===== src/rtl/debounce_pkg.sv =====
// debounce_pkg: per-button state encodings and default timing constants for debounce_sched.
package debounce_pkg;
  typedef enum logic [2:0] {
    REL    = 3'd0,
    REQ_DN = 3'd1,
    TMR_DN = 3'd2,
    PRS    = 3'd3,
    REQ_UP = 3'd4,
    TMR_UP = 3'd5
  } btn_st_e;
  localparam int DEB_CNT_DEF = 1000000;
  localparam int CNT_W_DEF   = 32;
  function automatic logic deb_lvl(input btn_st_e s);
    return !(s == PRS || s == REQ_UP || s == TMR_UP);
  endfunction
endpackage


===== src/rtl/debounce_rr_arb.sv =====
// debounce_rr_arb: combinational round-robin pick, searching upward from last_grant+1 with wrap.
module debounce_rr_arb
  import debounce_pkg::*;
#(
  parameter int N_BTN = 4,
  localparam int IW = (N_BTN > 1) ? $clog2(N_BTN) : 1
) (
  input  logic [N_BTN-1:0] req,
  input  logic [IW-1:0]    last_grant,
  output logic             gnt_valid,
  output logic [IW-1:0]    gnt_idx
);
  logic [IW-1:0] j;
  // Walk from the farthest candidate down so the nearest one after last_grant wins.
  always_comb begin
    gnt_valid = 1'b0;
    gnt_idx   = '0;
    j         = '0;
    for (int k = N_BTN; k >= 1; k--) begin
      j = IW'((int'(last_grant) + k) % N_BTN);
      if (req[j]) begin
        gnt_valid = 1'b1;
        gnt_idx   = j;
      end
    end
  end
endmodule


===== src/rtl/debounce_sched.sv =====
// debounce_sched: N active-low buttons debounced through one shared, round-robin arbitrated timer.
// Define DEBOUNCE_SCHED_RELEASE_PULSE_EN to add release_pulse_o.
module debounce_sched
  import debounce_pkg::*;
#(
  parameter int N_BTN   = 4,
  parameter int DEB_CNT = DEB_CNT_DEF,
  parameter int CNT_W   = CNT_W_DEF,
  localparam int IW = (N_BTN > 1) ? $clog2(N_BTN) : 1
) (
  input  logic             clk,
  input  logic             rstn,
  input  logic [N_BTN-1:0] but_in,
  output logic [N_BTN-1:0] but_deb_o,
  output logic [N_BTN-1:0] press_pulse_o,
  output logic             tmr_busy_o,
  output logic [IW-1:0]    tmr_owner_o
`ifdef DEBOUNCE_SCHED_RELEASE_PULSE_EN
  ,
  output logic [N_BTN-1:0] release_pulse_o
`endif
);
  btn_st_e          st    [N_BTN];
  btn_st_e          st_nx [N_BTN];
  logic [N_BTN-1:0] req, lvl;
  logic [CNT_W-1:0] cnt;
  logic [IW-1:0]    last_grant, gnt_idx;
  logic             gnt_valid, grant, done;
  assign done  = tmr_busy_o && cnt == CNT_W'(DEB_CNT - 1);
  assign grant = !tmr_busy_o && gnt_valid;
  debounce_rr_arb #(.N_BTN(N_BTN)) u_arb (
    .req        (req),
    .last_grant (last_grant),
    .gnt_valid  (gnt_valid),
    .gnt_idx    (gnt_idx)
  );
  // A button in TMR_* that does not own a running timer is treated as corrupt and released.
  always_comb begin
    req = '0;
    lvl = '1;
    for (int i = 0; i < N_BTN; i++) begin
      req[i] = st[i] == REQ_DN || st[i] == REQ_UP;
      lvl[i] = deb_lvl(st[i]);
      case (st[i])
        REL:     st_nx[i] = but_in[i] ? REL : REQ_DN;
        REQ_DN:  st_nx[i] = (grant && gnt_idx == IW'(i)) ? TMR_DN : but_in[i] ? REL : REQ_DN;
        TMR_DN:  st_nx[i] = !(tmr_busy_o && tmr_owner_o == IW'(i)) ? REL :
                            !done ? TMR_DN : but_in[i] ? REL : PRS;
        PRS:     st_nx[i] = but_in[i] ? REQ_UP : PRS;
        REQ_UP:  st_nx[i] = (grant && gnt_idx == IW'(i)) ? TMR_UP : but_in[i] ? REQ_UP : PRS;
        TMR_UP:  st_nx[i] = !(tmr_busy_o && tmr_owner_o == IW'(i)) ? REL :
                            !done ? TMR_UP : but_in[i] ? REL : PRS;
        default: st_nx[i] = REL;
      endcase
    end
  end
  always_ff @(posedge clk or negedge rstn) begin
    if (!rstn) begin
      for (int i = 0; i < N_BTN; i++) st[i] <= REL;
    end else begin
      for (int i = 0; i < N_BTN; i++) st[i] <= st_nx[i];
    end
  end
  always_ff @(posedge clk or negedge rstn) begin
    if (!rstn) begin
      tmr_busy_o  <= 1'b0;
      cnt         <= '0;
      tmr_owner_o <= '0;
      last_grant  <= IW'(N_BTN - 1);
    end else if (grant) begin
      tmr_busy_o  <= 1'b1;
      cnt         <= '0;
      tmr_owner_o <= gnt_idx;
      last_grant  <= gnt_idx;
    end else if (done) begin
      tmr_busy_o  <= 1'b0;
      cnt         <= '0;
    end else if (tmr_busy_o) begin
      cnt <= cnt + 1'b1;
    end
  end
  // Outputs follow the state register by one cycle; pulses mark edges of the debounced level.
  always_ff @(posedge clk or negedge rstn) begin
    if (!rstn) begin
      but_deb_o       <= '1;
      press_pulse_o   <= '0;
`ifdef DEBOUNCE_SCHED_RELEASE_PULSE_EN
      release_pulse_o <= '0;
`endif
    end else begin
      but_deb_o       <= lvl;
      press_pulse_o   <= but_deb_o & ~lvl;
`ifdef DEBOUNCE_SCHED_RELEASE_PULSE_EN
      release_pulse_o <= ~but_deb_o & lvl;
`endif
    end
  end
endmodule


===== config.mk =====
export PLATFORM = asap7
export DESIGN_NAME = debounce_sched
export DESIGN_NICKNAME = d
export VERILOG_FILES = /design/src/rtl/debounce_pkg.sv /design/src/rtl/debounce_rr_arb.sv /design/src/rtl/debounce_sched.sv
export SDC_FILE = /design/constraint.sdc
export NUM_CORES = 1
export LEC_CHECK = 0
export ABC_AREA = 1
export ABC_CLOCK_PERIOD_IN_PS = 660
export BUFFER_PORTS_ARGS = -buffer_cell BUFx4_ASAP7_75t_R
export CORE_MARGIN = 1
export CORE_UTILIZATION = 60
export CORNER = BC
export CTS_CLUSTER_DIAMETER = 50
export DETAILED_ROUTE_END_ITERATION = 12
export MAX_ROUTING_LAYER = M5
export PLACE_DENSITY = 0.78
export SLEW_MARGIN = 40
export SYNTH_ARGS = -nofsm -noshare
export SYNTH_HDL_FRONTEND = slang
export SYNTH_SLANG_ARGS = --single-unit

===== constraint.sdc =====
# times in ps, capacitances in fF
create_clock -name clk -period 660 [get_ports clk]
set_input_delay 99 -clock clk [delete_from_list [all_inputs] [get_ports clk]]
set_output_delay 99 -clock clk [all_outputs]
set_load 1 [all_outputs]

# Yosys cells after proc, flatten, opt, wreduce, memory -nomap -nowiden
# Index checks and enable logic that the tools add are counted.
word_totals:
  out_inout_bits: 11
  ff_bits: 57
  input_bits: 6
classes:
  bitwise_logic: 2
  muxes: 61
  magnitude_cmp: 4
  n_eq_ne: 27
  reduce_logical: 35
  n_addsub: 5
op_table:
  columns: ["cell", "n"]
  rows:
  - ["two-way mux 32 bit", 3]
  - ["two-way mux 3 bit", 24]
  - ["case mux 3 bit (6 select lines)", 4]
  - ["adder 32 x 1 -> 32 bit (second input constant)", 1]
  - ["== test 32 x 20 -> 1 bit (second input constant)", 1]
  - ["== test 3 x 2 -> 1 bit (second input constant)", 8]
  - ["== test 3 bit (second input constant)", 8]
  - ["two-way mux 2 bit", 12]
  - ["two-way mux 1 bit", 14]
  - ["== test 3 x 1 -> 1 bit (second input constant)", 4]
  - ["logical NOT 3 bit", 4]
  - ["logical OR 1 bit", 12]
  - ["< comparator 2 x 3 -> 1 bit (second input constant)", 4]
  - ["logical AND 1 bit", 10]
  - ["binary-select mux 1 bit (select 2 bit)", 4]
  - ["== test 2 bit (second input constant)", 4]
  - ["logical NOT 1 bit", 5]
  - ["adder 2 x 1 -> 2 bit (second input constant)", 2]
  - ["adder 2 bit (second input constant)", 2]
  - ["AND 4 bit", 1]
  - ["== test 2 x 1 -> 1 bit (second input constant)", 2]
  - ["logical NOT 2 bit", 2]
  - ["NOT 4 bit", 1]
  - ["nonzero test 3 bit", 1]
  - ["nonzero test 2 bit", 1]

# Depth between registers and ports, before layout
# Gate-level depths: netlist (run 1).
depth:
  depth_word: 12
  mapped_depth: 14
  mapped_depth_nobuf: 13

# Modules after synthesis
# Synthesis (run 1) repeated with hierarchy kept, for this count alone.
hier_totals:
  hier_cells: 523
  area_unflattened_um2: 63.948
by_module_without_submodules:
  columns: ["mod", "area_each_um2", "cells_per_inst", "n_inst", "seq_area_each_um2"]
  rows:
  - ["debounce_sched", 58.903, 470, 1, 21.608]
  - ["debounce_rr_arb", 5.045, 53, 1, 0.000]

# Worst setup path after synthesis (run 1)
# Ideal clock, no wire load.
synth_timing:
  kind: "register -> register"
  startpoint: "register cnt[0]"
  endpoint: "register cnt[19]"
  synth_period_minus_slack_ps: 239.8
  slack_ps: 420.2
  stages_incl_launch_ff: 10
  t_required_ps: 645.5
  path_buffers: 0
  arrival_ps: 225.3
  cell_sequence: "DFFASRHQNx1 > NOR2x2 > NAND3x1 > NOR3x1 > NAND2x1 > NOR2x1 > AND3x1 > NAND3x2 > AND2x2 > AND2x4"
synth_between:
  elab_chain_cells: 4
synth_lines:
  columns: ["item", "line", "text"]
  rows:
  - ["from (decl)", "debounce_sched.sv:26", "logic [CNT_W-1:0] cnt;"]
  - ["from (signal assigned)", "debounce_sched.sv:79", "cnt <= cnt + 1'b1;"]
  - ["adder 32 x 1 -> 32 bit or == test 32 x 20 -> 1 bit (tied branches)", "debounce_sched.sv:79, debounce_sched.sv:29", null]
  - ["two-way mux 32 bit or logical AND 1 bit (tied branches)", "debounce_sched.sv:78, debounce_sched.sv:29", null]
  - ["two-way mux 32 bit", "debounce_sched.sv:75", "end else if (done) begin"]
  - ["two-way mux 32 bit", "debounce_sched.sv:70", "end else if (grant) begin"]
# Several ways; a longest one is shown, not always the timed one. The select of a mux whose other input is x is not followed.
# A chain may end at the register's enable or synchronous reset.

# Worst setup path after layout (run 1)
layout_timing:
  startpoint: "register last_grant[0]"
  endpoint: "register cnt[14]"
layout_between:
  elab_chain_cells: 9
layout_lines:
  columns: ["item", "line", "text"]
  rows:
  - ["from (decl)", "debounce_sched.sv:27", "logic [IW-1:0] last_grant, gnt_idx;"]
  - ["from (signal assigned)", "debounce_sched.sv:69", "last_grant <= IW'(N_BTN - 1);"]
  - ["from (signal assigned)", "debounce_sched.sv:74", "last_grant <= gnt_idx;"]
  - ["adder 2 x 1 -> 2 bit", "debounce_rr_arb.sv:20", "j = IW'((int'(last_grant) + k) % N_BTN);"]
  - ["binary-select mux 1 bit (select 2 bit)", "debounce_rr_arb.sv:21", "if (req[j]) begin"]
  - ["two-way mux 1 bit (implied by the code)", "debounce_rr_arb.sv:21", null]
  - ["two-way mux 1 bit (3 in series)", "debounce_rr_arb.sv:21", null]
  - ["two-way mux 1 bit (*)", "debounce_rr_arb.sv:21", null]
  - ["logical AND 1 bit (*)", "debounce_sched.sv:30", "assign grant = !tmr_busy_o && gnt_valid;"]
  - ["nonzero test 3 bit (no line) or two-way mux 32 bit (tied branches)", null, null]
# Every way passes the cells marked *; elsewhere a longest branch is shown, timed or not. The select of a mux whose other input is x is not followed.

==> results of run 1 <==
-- logic make-up (layout without fill, tap and decap cells) --
logic type | after synthesis | after routing
other | 1 | 57
AND/OR/NAND/NOR | 222 | 222
XOR/XNOR | 3 | 3
AO/OA/AOI/OAI | 146 | 146
buffers and inverters | 105 | 114
flip-flops | 57 | 57
-- cell type report --
type | count | area (um^2) | area share, %
Clock buffer | 14 | 1.81 | 2.43
Clock inverter | 1 | 0.0729 | 0.0981
Inverter | 83 | 4.05 | 5.45
Multi-Input combinational cell | 371 | 40.4 | 54.3
Sequential cell | 57 | 21.6 | 29.1
Tap cell | 78 | 2.27 | 3.06
Tie cell | 57 | 2.49 | 3.35
Timing Repair Buffer | 16 | 1.63 | 2.20
-- flip-flops by register name, indices dropped and copies added, names as in the netlist --
signal,flops
st,12
press_pulse_o,4
tmr_owner_o,2
last_grant,2
tmr_busy_o,1
cnt,32
but_deb_o,4
-- worst max-delay path by stage --
stage	to	cells after the start
after global placement	cnt[14]	10
after detailed placement	cnt[14]	10
after global routing	cnt[14]	10
final	cnt[14]	10
after floorplan	cnt[19]	9
after CTS	cnt[14]	10
-- critical path, delay by kind of cell (launching register included) --
family	cells	cell delay, ps
AND/OR/NAND/NOR	5	110
flip-flops	1	92
buffers and inverters	2	62
AO/OA/AOI/OAI	3	51
-- per-layer routing --
layer,GRT usage [%],up-vias,share of wire [%]
M3,21.2,187,55
M6,-,0,0
M1,-,1813,-
M4,2.08,36,6.9
M7,-,-,0
M2,20.4,2583,36
M5,2.50,0,2.2
-- cells in the final DEF, fill, tap and decap left out, types with 2 or more instances in the layout --
cell type / count
BUFx12: 2
INVx4: 3
NAND2x1: 55
DFFASRHQNx1: 57
INVx3: 7
NOR2x1: 50
AO32x1: 5
BUFx8: 2
NAND3x2: 3
AND2x2: 20
NAND2x2: 7
AND3x1: 35
BUFx4: 25
OAI21x1: 39
AO21x1: 18
AOI21x1: 63
OA211x2: 6
NAND3x1: 23
NOR2x2: 12
XNOR2x2: 2
INVx1: 66
AND4x1: 7
OAI22x1: 2
NOR3x1: 3
INVx2: 8
OA21x2: 11
TIEHIx1: 57
-- power groups by stage --
stage	clock (mW)	sequential, mW	combinational [mW]
2_1_floorplan	0	0.0833	0.0407
3_3_place_gp	0	0.0864	0.0415
3_5_place_dp	0	0.0865	0.0420
4_1_cts	0.119	0.0844	0.0421
5_1_grt	0.123	0.0845	0.0444
6_report	0.117	0.0844	0.0420
-- per-stage QoR --
stage / hold slack, ps / worst slack [ps]
floorplan: 38.7 / 420
global placement: 39.0 / 333
detailed placement: 39.5 / 326
CTS: 38.4 / 323
global route: 39.1 / 308
finish: 38.6 / 320
==> results.md, run 1 <==
* Run status: completed
* Tightest Hold Check Type: register to register
* Simple-Gate Fraction of Synth Area at 34.0%
* Sequential area share after synthesis at 31.4%
* H-tree depth at 3
* IO buf count at 16
* Io pins at 17
* # DRC at 0
* R2R depth at 10
* Final core utilization at 66.3%
* Switch Pwr at 80.9 uW
* Number of global-route vias before repair at 4372
* Crit-path max cell delay at 92 ps
* Post-CTS Hold Fix Bufs at 0
* Dpl cells at 662
* Overall Power at 243 uW
* Post-CTS setup buffer count at 0
* Maxcap violations at 0
* Post-synth cell types at 38
* Share of layout cells above drive strength 1 at 19.0%
* Crit end category: register
* Diode count at 0
* Primary FF master, synth: DFFASRHQNx1
* CP Launch Point: last_grant[0]
* Global-route usage over all layers at 12.4%
* Post-synthesis adder-cell area fraction at 0%
* # fillers at 615
* # nets final at 601
* Final setup TNS at 0 ps
* Cell taking the most area after synthesis: DFFASRHQNx1
* Most numerous cell in the Yosys netlist: INVx1
* DP HPWL at 951 um
* CTS Buf Count at 9
* Number of nets still failing antenna checks after routing at 0
* #FFs+latches synth at 57
* Fmax at 2.94 GHz
* Main combinational cell family by area after synthesis: simple AND/OR/NAND/NOR gates
* Maximum vdd drop at 1.52 mV
* Synthesis Warnings at 1
* Drt wl/cell at 1.78 um
* Die Footprint at 162 um^2
* Async set-reset flop share out of synthesis at 100%
* WP data arrival at 373 ps
* Worst-path fanout max at 14
* First-pass GRT wire length at 2.02 mm
* Sw Ratio at 33.3%
* Finished Layout Cells at 677
* Int Pwr at 162 uW
* Hold Path Depth at 1
* Fin. Hold Viols at 0
* Worst r2r dst: cnt[14]
* Total grt overflow at 0
* Worst-Margin Slew at 136 ps
* Hold Path End: press_pulse_o[3]
* Final GP Congestion at 0.595
* Area delta synth->final at 7.96%
* DRC marker count from the first detailed-route iteration at 105
* CTS root buffer: BUFx4
* Starting Density at 61.4%
* Clock Tree Buf Depth at 2
* Chip Width at 12.7 um
* Routed vias/inst at 6.82
* Area contributors post-synth: DFFASRHQNx1 31%, AOI21x1 11%, NAND2x1 7.0%
* CP max-delay cell: DFFASRHQNx1
* Reg power frac at 34.7%
* Xor/xnor share of the synthesized area at 0.699%
* Die Y at 12.7 um
* PD cells at 3270 nW/um^2
* Aggregate routed wire length at 1.21 mm
* M4 routed WL at 83 um
* Complex-gate fraction of the synthesized area at 24.0%
* Avg Inst Size Synth at 0.129 um^2
* Setup-failing EPs final at 0
* FP Rows at 39
* Vias at 4619
* Worst r2r src: last_grant[0]
* Clock skew at 2.79 ps
* Post-CTS sizing at 0
* Max Slew Vio Count at 0
* M3 WL at 663 um
* Largest net degree at the start of global routing at 58
* Hold wc startpoint: but_deb_o[3]
* Synthesized instance count at 534
* Power share of the clock group at 48.1%
* Crit Path Category: register to register
* Synth top cells by count: 66 x INVx1, 63 x AOI21x1, 57 x DFFASRHQNx1
* Final worst path period need at 340 ps
* Startpoint types: register
* Syn Std Cell Area at 68.8 um^2
* Share of the synthesized area in the top cell type at 31.4%
* Core area at 112 um^2
* Max-slew headroom at 57.5%
* Wire length on M2 at 433 um
* CP cell instances: INVx4 -> OAI21x1 -> NAND2x1 -> NAND2x1 -> NOR2x2 -> NAND2x2 -> NAND2x2 -> INVx3 -> AOI21x1 -> OA21x2
* Non-Filler Cell Area, Final at 74.3 um^2
* Leak at 41.4 nW
* R2R Setup Slk at 320 ps
* RSZ-0062 raised after global routing: no
* Worst path required time at 692 ps
* Clk slew on worst S/H paths at 14 ps
* Worst skew pair latency at 46 ps
* First-pass iteration count of the detailed router at 4
* Clock sink count at 57
* CTS tree: done
* Final period util at 51.6%
* Placed inst area at 72.4 um^2
* Logic pwr share at 17.3%
Note: power is estimated with default switching activity, not from simulation.
==> run 2, diff against run 1 <==
--- a/config.mk
+++ b/config.mk
@@ -6,7 +6,7 @@
 export NUM_CORES = 1
 export LEC_CHECK = 0
 export ABC_AREA = 1
-export ABC_CLOCK_PERIOD_IN_PS = 660
+export ABC_CLOCK_PERIOD_IN_PS = 335
 export BUFFER_PORTS_ARGS = -buffer_cell BUFx4_ASAP7_75t_R
 export CORE_MARGIN = 1
 export CORE_UTILIZATION = 60
==> constraint.sdc (replaced) <==
# times in ps, capacitances in fF
create_clock -name clk -period 335 [get_ports clk]
set_input_delay 50.25 -clock clk [delete_from_list [all_inputs] [get_ports clk]]
set_output_delay 50.25 -clock clk [all_outputs]
set_load 1 [all_outputs]
==> results.md, run 2 (same netlist as run 1, synthesis figures left out) <==
* Run status: completed (unchanged)
* Worst-Margin Slew at 125 ps (was 136 ps)
* DRC marker count from the first detailed-route iteration at 55 (was 105)
* Io pins at 17 (unchanged)
* Setup-failing EPs final at 0 (unchanged)
* Worst hold slack at 16.3 ps (was 38.6 ps)
* Total grt overflow at 0 (unchanged)
* Worst path required time at 366 ps (was 692 ps)
* Leading cell type in the layout, fill and taps excluded: INVx1 (unchanged)
* Reg power frac at 37.5% (was 34.7%)
* First-pass iteration count of the detailed router at 4 (unchanged)
* IO buf count at 16 (unchanged)
* Number of global-route vias before repair at 4502 (was 4372)
* Clk slew on worst S/H paths at 15 ps (was 14 ps)
* Final setup TNS at 0 ps (unchanged)
* Fmax at 3.29 GHz (was 2.94 GHz)
* Diode count at 0 (unchanged)
* Clock sink count at 57 (unchanged)
* DP HPWL at 941 um (was 951 um)
* Share of layout cells above drive strength 1 at 19.7% (was 19.0%)
* Final period util at 90.8% (was 51.6%)
* Core area at 112 um^2 (unchanged)
* First-pass GRT wire length at 2.04 mm (was 2.02 mm)
* Vias at 4782 (was 4619)
* Crit end category: register (unchanged)
* FP Rows at 39 (unchanged)
* Placed inst area at 73.0 um^2 (was 72.4 um^2)
* Area delta synth->final at 8.16% (was 7.96%)
* Die Y at 12.7 um (unchanged)
* CTS tree: done (unchanged)
* Clock Tree Buf Depth at 2 (unchanged)
* H-tree depth at 3 (unchanged)
* Int Pwr at 287 uW (was 162 uW)
* Most flops, register: cnt (unchanged)
* CTS root buffer: BUFx4 (unchanged)
* Post-CTS setup buffer count at 0 (unchanged)
* Chip Width at 12.7 um (unchanged)
* Clock skew at 2.82 ps (was 2.79 ps)
* Non-Filler Cell Area, Final at 74.4 um^2 (was 74.3 um^2)
* Crit Path Category: register to register (unchanged)
* Commonest non-fill, non-tap cells in the layout: 66 x INVx1, 63 x AOI21x1, 57 x DFFASRHQNx1, 57 x TIEHIx1, 55 x NAND2x1 (unchanged)
* Largest regs: cnt x32, st x12 (unchanged)
* Number of nets still failing antenna checks after routing at 0 (unchanged)
* Max reg flops at 32 (unchanged)
* Starting Density at 61.4% (unchanged)
* Reg area at 21.6 um^2 (unchanged)
* Aggregate routed wire length at 1.22 mm (was 1.21 mm)
* RSZ-0062 raised after global routing: no (unchanged)
* Sw Ratio at 34.9% (was 33.3%)
* CTS Buf Count at 9 (unchanged)
* Power share of the clock group at 43.3% (was 48.1%)
* Final worst setup slack at 30.7 ps (was 320 ps)
* Max Slew Vio Count at 0 (unchanged)
* Final GP Congestion at 0.609 (was 0.595)
* PD cells at 5920 nW/um^2 (was 3270 nW/um^2)
* Worst-path fanout max at 14 (unchanged)
* Logic pwr share at 19.2% (was 17.3%)
* Startpoint types: register (unchanged)
* Leak at 41.8 nW (was 41.4 nW)
* Maximum vdd drop at 2.70 mV (was 1.52 mV)
* Max-slew headroom at 60.9% (was 57.5%)
* # fillers at 616 (was 615)
* Global-route usage over all layers at 12.4% (about the same)
* Fin. Hold Viols at 0 (unchanged)
* Drt wl/cell at 1.78 um (about the same)
* Post-CTS Hold Fix Bufs at 0 (unchanged)
* Largest net degree at the start of global routing at 58 (unchanged)
* Routed vias/inst at 7.01 (was 6.82)
* Die Footprint at 162 um^2 (unchanged)
* Final core utilization at 66.5% (was 66.3%)
* Maxcap violations at 0 (unchanged)
* # DRC at 0 (unchanged)
* Multi-input gate area at 40.4 um^2 (unchanged)
* Tightest Hold Check Type: input pin to asynchronous set/reset pin (was register to register)
* Switch Pwr at 154 uW (was 80.9 uW)
* Worst skew pair latency at 45 ps (was 46 ps)
* Post-CTS sizing at 0 (unchanged)
* # nets final at 607 (was 601)
* Setup WS pre-CTS at 36.5 ps (was 326 ps)
* Final worst path period need at 304 ps (was 340 ps)
* WP data arrival at 336 ps (was 373 ps)
run 2: changes by cell type in the layout (fill, tap and decap cells not counted):
cell    previous run  this run
BUFx3              0         6
BUFx2              1         3
INVx3              7         6
BUFx12             2         0
run 2: worst paths after layout:
path | start | to | slack, ps | depth (start not counted)
setup / recovery | st[7] | cnt[14] | 31 | 10
hold / removal | rstn | press_pulse_o[3] | 16 | 1
setup reg to reg | st[7] | cnt[14] | 31 | 10
hold reg to reg | but_deb_o[2] | press_pulse_o[2] | 38 | 1
max in group asynchronous | rstn | but_deb_o[1] | 251 | 1
min in group clk | but_in[3] | st[2] | 25 | 3
run 2: power groups by stage:
stage / combinational (mW) / clock, mW / sequential [mW]
2_1_floorplan: 0.0802 / 0 / 0.164
3_3_place_gp: 0.0838 / 0 / 0.169
3_5_place_dp: 0.0844 / 0 / 0.169
4_1_cts: 0.0846 / 0.193 / 0.165
5_1_grt: 0.0892 / 0.200 / 0.165
6_report: 0.0848 / 0.191 / 0.165
run 2: stage by stage:
stage / instances / power (mW)
CTS: 682 / 0.443
global placement: 668 / 0.253
floorplan: 590 / 0.244
finish: 682 / 0.441
detailed placement: 668 / 0.254
global route: 682 / 0.455
run 2: routing by layer:
layer	GRT usage, %	routed length (um)	vias up
M7	-	0	-
M3	21.3	669	224
M6	-	0	0
M2	20.8	434	2702
M1	-	-	1825
M5	2.12	23	0
M4	1.76	88	31
run 2: cell type report:
type | instances | share of cell area, %
timing repair buffer | 22 | 2.90
tie | 57 | 3.35
inverter | 83 | 5.44
clock buffer | 14 | 2.00
sequential | 57 | 29.0
tap | 78 | 3.06
multi-input combinational | 371 | 54.2
run 2: worst max-delay path, cell delays in order (launching register included):
cell and delay [ps]:
DFFASRHQNx1 71, NAND3x1 37, AOI21x1 25, NOR2x2 13, NAND2x2 10, NOR2x2 11, NAND2x2 23, NAND2x2 42
INVx3 22, AOI21x1 13, OA21x2 17
==> run 3, diff against run 2 <==
--- a/config.mk
+++ b/config.mk
@@ -8,13 +8,15 @@
 export ABC_AREA = 1
 export ABC_CLOCK_PERIOD_IN_PS = 335
 export BUFFER_PORTS_ARGS = -buffer_cell BUFx4_ASAP7_75t_R
+export CELL_PAD_IN_SITES_DETAIL_PLACEMENT = 1
+export CELL_PAD_IN_SITES_GLOBAL_PLACEMENT = 2
 export CORE_MARGIN = 1
-export CORE_UTILIZATION = 60
+export CORE_UTILIZATION = 42
 export CORNER = BC
 export CTS_CLUSTER_DIAMETER = 50
 export DETAILED_ROUTE_END_ITERATION = 12
 export MAX_ROUTING_LAYER = M5
-export PLACE_DENSITY = 0.78
+export PLACE_DENSITY = 0.8
 export SLEW_MARGIN = 40
 export SYNTH_ARGS = -nofsm -noshare
 export SYNTH_HDL_FRONTEND = slang
==> results.md, run 3 (same netlist as run 1, synthesis figures left out) <==
* CTS Buf Count at 9 (unchanged)
* WP buf/inv at 2 (was 1)
* DP HPWL at 1.09 mm (was 941 um)
* Tightest Hold Check Type: input pin to asynchronous set/reset pin (unchanged)
* Run status: completed (unchanged)
* Worst-Margin Slew at 133 ps (was 125 ps)
* Final setup TNS at 0 ps (unchanged)
* FP Rows at 47 (was 39)
* Worst-path fanout max at 14 (unchanged)
* Fin. Hold Viols at 0 (unchanged)
* CTS root buffer: BUFx4 (unchanged)
* Max-slew headroom at 58.5% (was 60.9%)
* Finished Layout Cells at 701 (was 682)
* Core area at 162 um^2 (was 112 um^2)
* Crit Path Category: register to register (unchanged)
* # nets final at 608 (was 607)
* Final GP Congestion at 0.642 (was 0.609)
* Crit end category: register (unchanged)
* Maximum vdd drop at 1.67 mV (was 2.70 mV)
* Final period util at 90.7% (was 90.8%)
* Post-CTS Hold Fix Bufs at 0 (unchanged)
* Leak at 42.4 nW (was 41.8 nW)
* Diode count at 0 (unchanged)
* Worst r2r src: st[5] (was st[7])
* Aggregate routed wire length at 1.37 mm (was 1.22 mm)
* CP dominant cell by count: NAND2x2 (unchanged)
* Global-route usage over all layers at 10.7% (was 12.4%)
* H-tree depth at 3 (unchanged)
* WP data arrival at 337 ps (was 336 ps)
* Most flops, register: cnt (unchanged)
* R2R depth at 11 (was 10)
* Io pins at 17 (unchanged)
* Starting Density at 42.6% (was 61.4%)
* Die Footprint at 219 um^2 (was 162 um^2)
* Largest net degree at the start of global routing at 58 (unchanged)
* Number of global-route vias before repair at 4602 (was 4502)
* Max Slew Vio Count at 0 (unchanged)
* IO buf count at 16 (unchanged)
* Vias at 4634 (was 4782)
* Area delta synth->final at 9.60% (was 8.16%)
* Final worst path period need at 304 ps (about the same)
* Crit-path max cell delay at 73 ps (was 71 ps)
* Setup-failing EPs final at 0 (unchanged)
* Clk slew on worst S/H paths at 17 ps (was 15 ps)
* Post-CTS sizing at 0 (unchanged)
* Post-CTS setup buffer count at 0 (unchanged)
* Die Y at 14.8 um (was 12.7 um)
* CTS tree: done (unchanged)
* Clock sink count at 57 (unchanged)
* M3 WL at 766 um (was 669 um)
* Wire length on M2 at 505 um (was 434 um)
* R2R Setup Slk at 31 ps (about the same)
* # DRC at 0 (unchanged)
* Leading cell type in the layout, fill and taps excluded: INVx1 (unchanged)
* Startpoint types: register (unchanged)
* CP cell instances: INVx3 -> NAND3x1 -> AOI21x1 -> NOR2x2 -> NAND2x2 -> NOR2x2 -> NAND2x2 -> NAND2x2 -> INVx3 -> AO21x1 -> NOR2x1 (was NAND3x1 -> AOI21x1 -> NOR2x2 -> NAND2x2 -> NOR2x2 -> NAND2x2 -> NAND2x2 -> INVx3 -> AOI21x1 -> OA21x2)
* DRC marker count from the first detailed-route iteration at 73 (was 55)
* RSZ-0062 raised after global routing: no (unchanged)
* Drt wl/cell at 1.95 um (was 1.78 um)
* PD cells at 6430 nW/um^2 (was 5920 nW/um^2)
* Routed vias/inst at 6.61 (was 7.01)
* Max reg flops at 32 (unchanged)
* First-pass iteration count of the detailed router at 3 (was 4)
* Largest regs: cnt x32, st x12 (unchanged)
* Total grt overflow at 0 (unchanged)
* First-pass GRT wire length at 2.24 mm (was 2.04 mm)
* Worst path required time at 368 ps (was 366 ps)
* Worst r2r dst: cnt[15] (was cnt[14])
* Number of nets still failing antenna checks after routing at 0 (unchanged)
* Worst skew pair latency at 47 ps (was 45 ps)
* Clock Tree Buf Depth at 2 (unchanged)
* Clock skew at 2.94 ps (was 2.82 ps)
* Maxcap violations at 0 (unchanged)
* Commonest non-fill, non-tap cells in the layout: 66 x INVx1, 63 x AOI21x1, 57 x DFFASRHQNx1, 57 x TIEHIx1, 55 x NAND2x1 (unchanged)
* Top delay family on crit path: simple AND/OR/NAND/NOR gates (unchanged)
* CP max-delay cell: DFFASRHQNx1 (unchanged)
* Fmax at 3.29 GHz (about the same)
* Dpl cells at 685 (was 668)
* M4 routed WL at 65 um (was 88 um)
* Share of layout cells above drive strength 1 at 20.1% (was 19.7%)
* Chip Width at 14.8 um (was 12.7 um)
[run 3: area by class of cell]
class,instances,area (um^2)
Fill cell,1107,86.3
Multi-Input combinational cell,371,40.4
Sequential cell,57,21.6
Inverter,83,4.05
Tap cell,94,2.74
Tie cell,57,2.49
Timing Repair Buffer,23,2.25
Clock buffer,13,1.68
Clock inverter,3,0.248
[run 3: routing by layer]
metal / vias up / part of all wire, % / track usage, %
M4: 24 / 4.8 / 1.44
M6: 0 / 0 / -
M7: - / 0 / -
M3: 140 / 56 / 18.9
M5: 0 / 2.1 / 2.31
M2: 2642 / 37 / 16.9
M1: 1828 / - / -
[run 3: power by group]
group          leakage [nW]  internal [mW]  switching (mW)
Clock                  1.55          0.129           0.105
Combinational          34.8         0.0261          0.0601
Sequential             6.02          0.159         0.00593
[run 3: how the worst max path moves through the flow]
stage	start	slack (ps)	to	cells after the start
2_1_floorplan	cnt[0]	95	cnt[19]	9
3_3_place_gp	st[5]	41	cnt[14]	11
3_5_place_dp	st[5]	37	cnt[14]	11
4_1_cts	st[5]	34	cnt[14]	11
5_1_grt	st[5]	19	cnt[15]	11
6_report	st[5]	31	cnt[15]	11
[run 3: through the flow]
stage | hold WS (ps) | utilization (%) | power (mW) | setup slack [ps] | area [um^2]
after floorplan | 24.5 | - | 0.244 | 95.2 | 71.3
after global placement | 39.8 | 45.5 | 0.254 | 41.3 | 73.5
after detailed placement | 40.2 | 45.5 | 0.255 | 37.1 | 73.5
after CTS | 21.6 | 46.6 | 0.490 | 34.0 | 75.4
after global routing | 17.3 | 46.6 | 0.501 | 19.3 | 75.4
final | 16.9 | 46.6 | 0.485 | 31.0 | 75.4
[run 3: worst reg2reg max path: cells and delay by family, from the launching register on]
family	cells	stage delay, ps
AO/OA/AOI/OAI	2	45
buffers and inverters	2	44
flip-flops	1	73
AND/OR/NAND/NOR	7	128
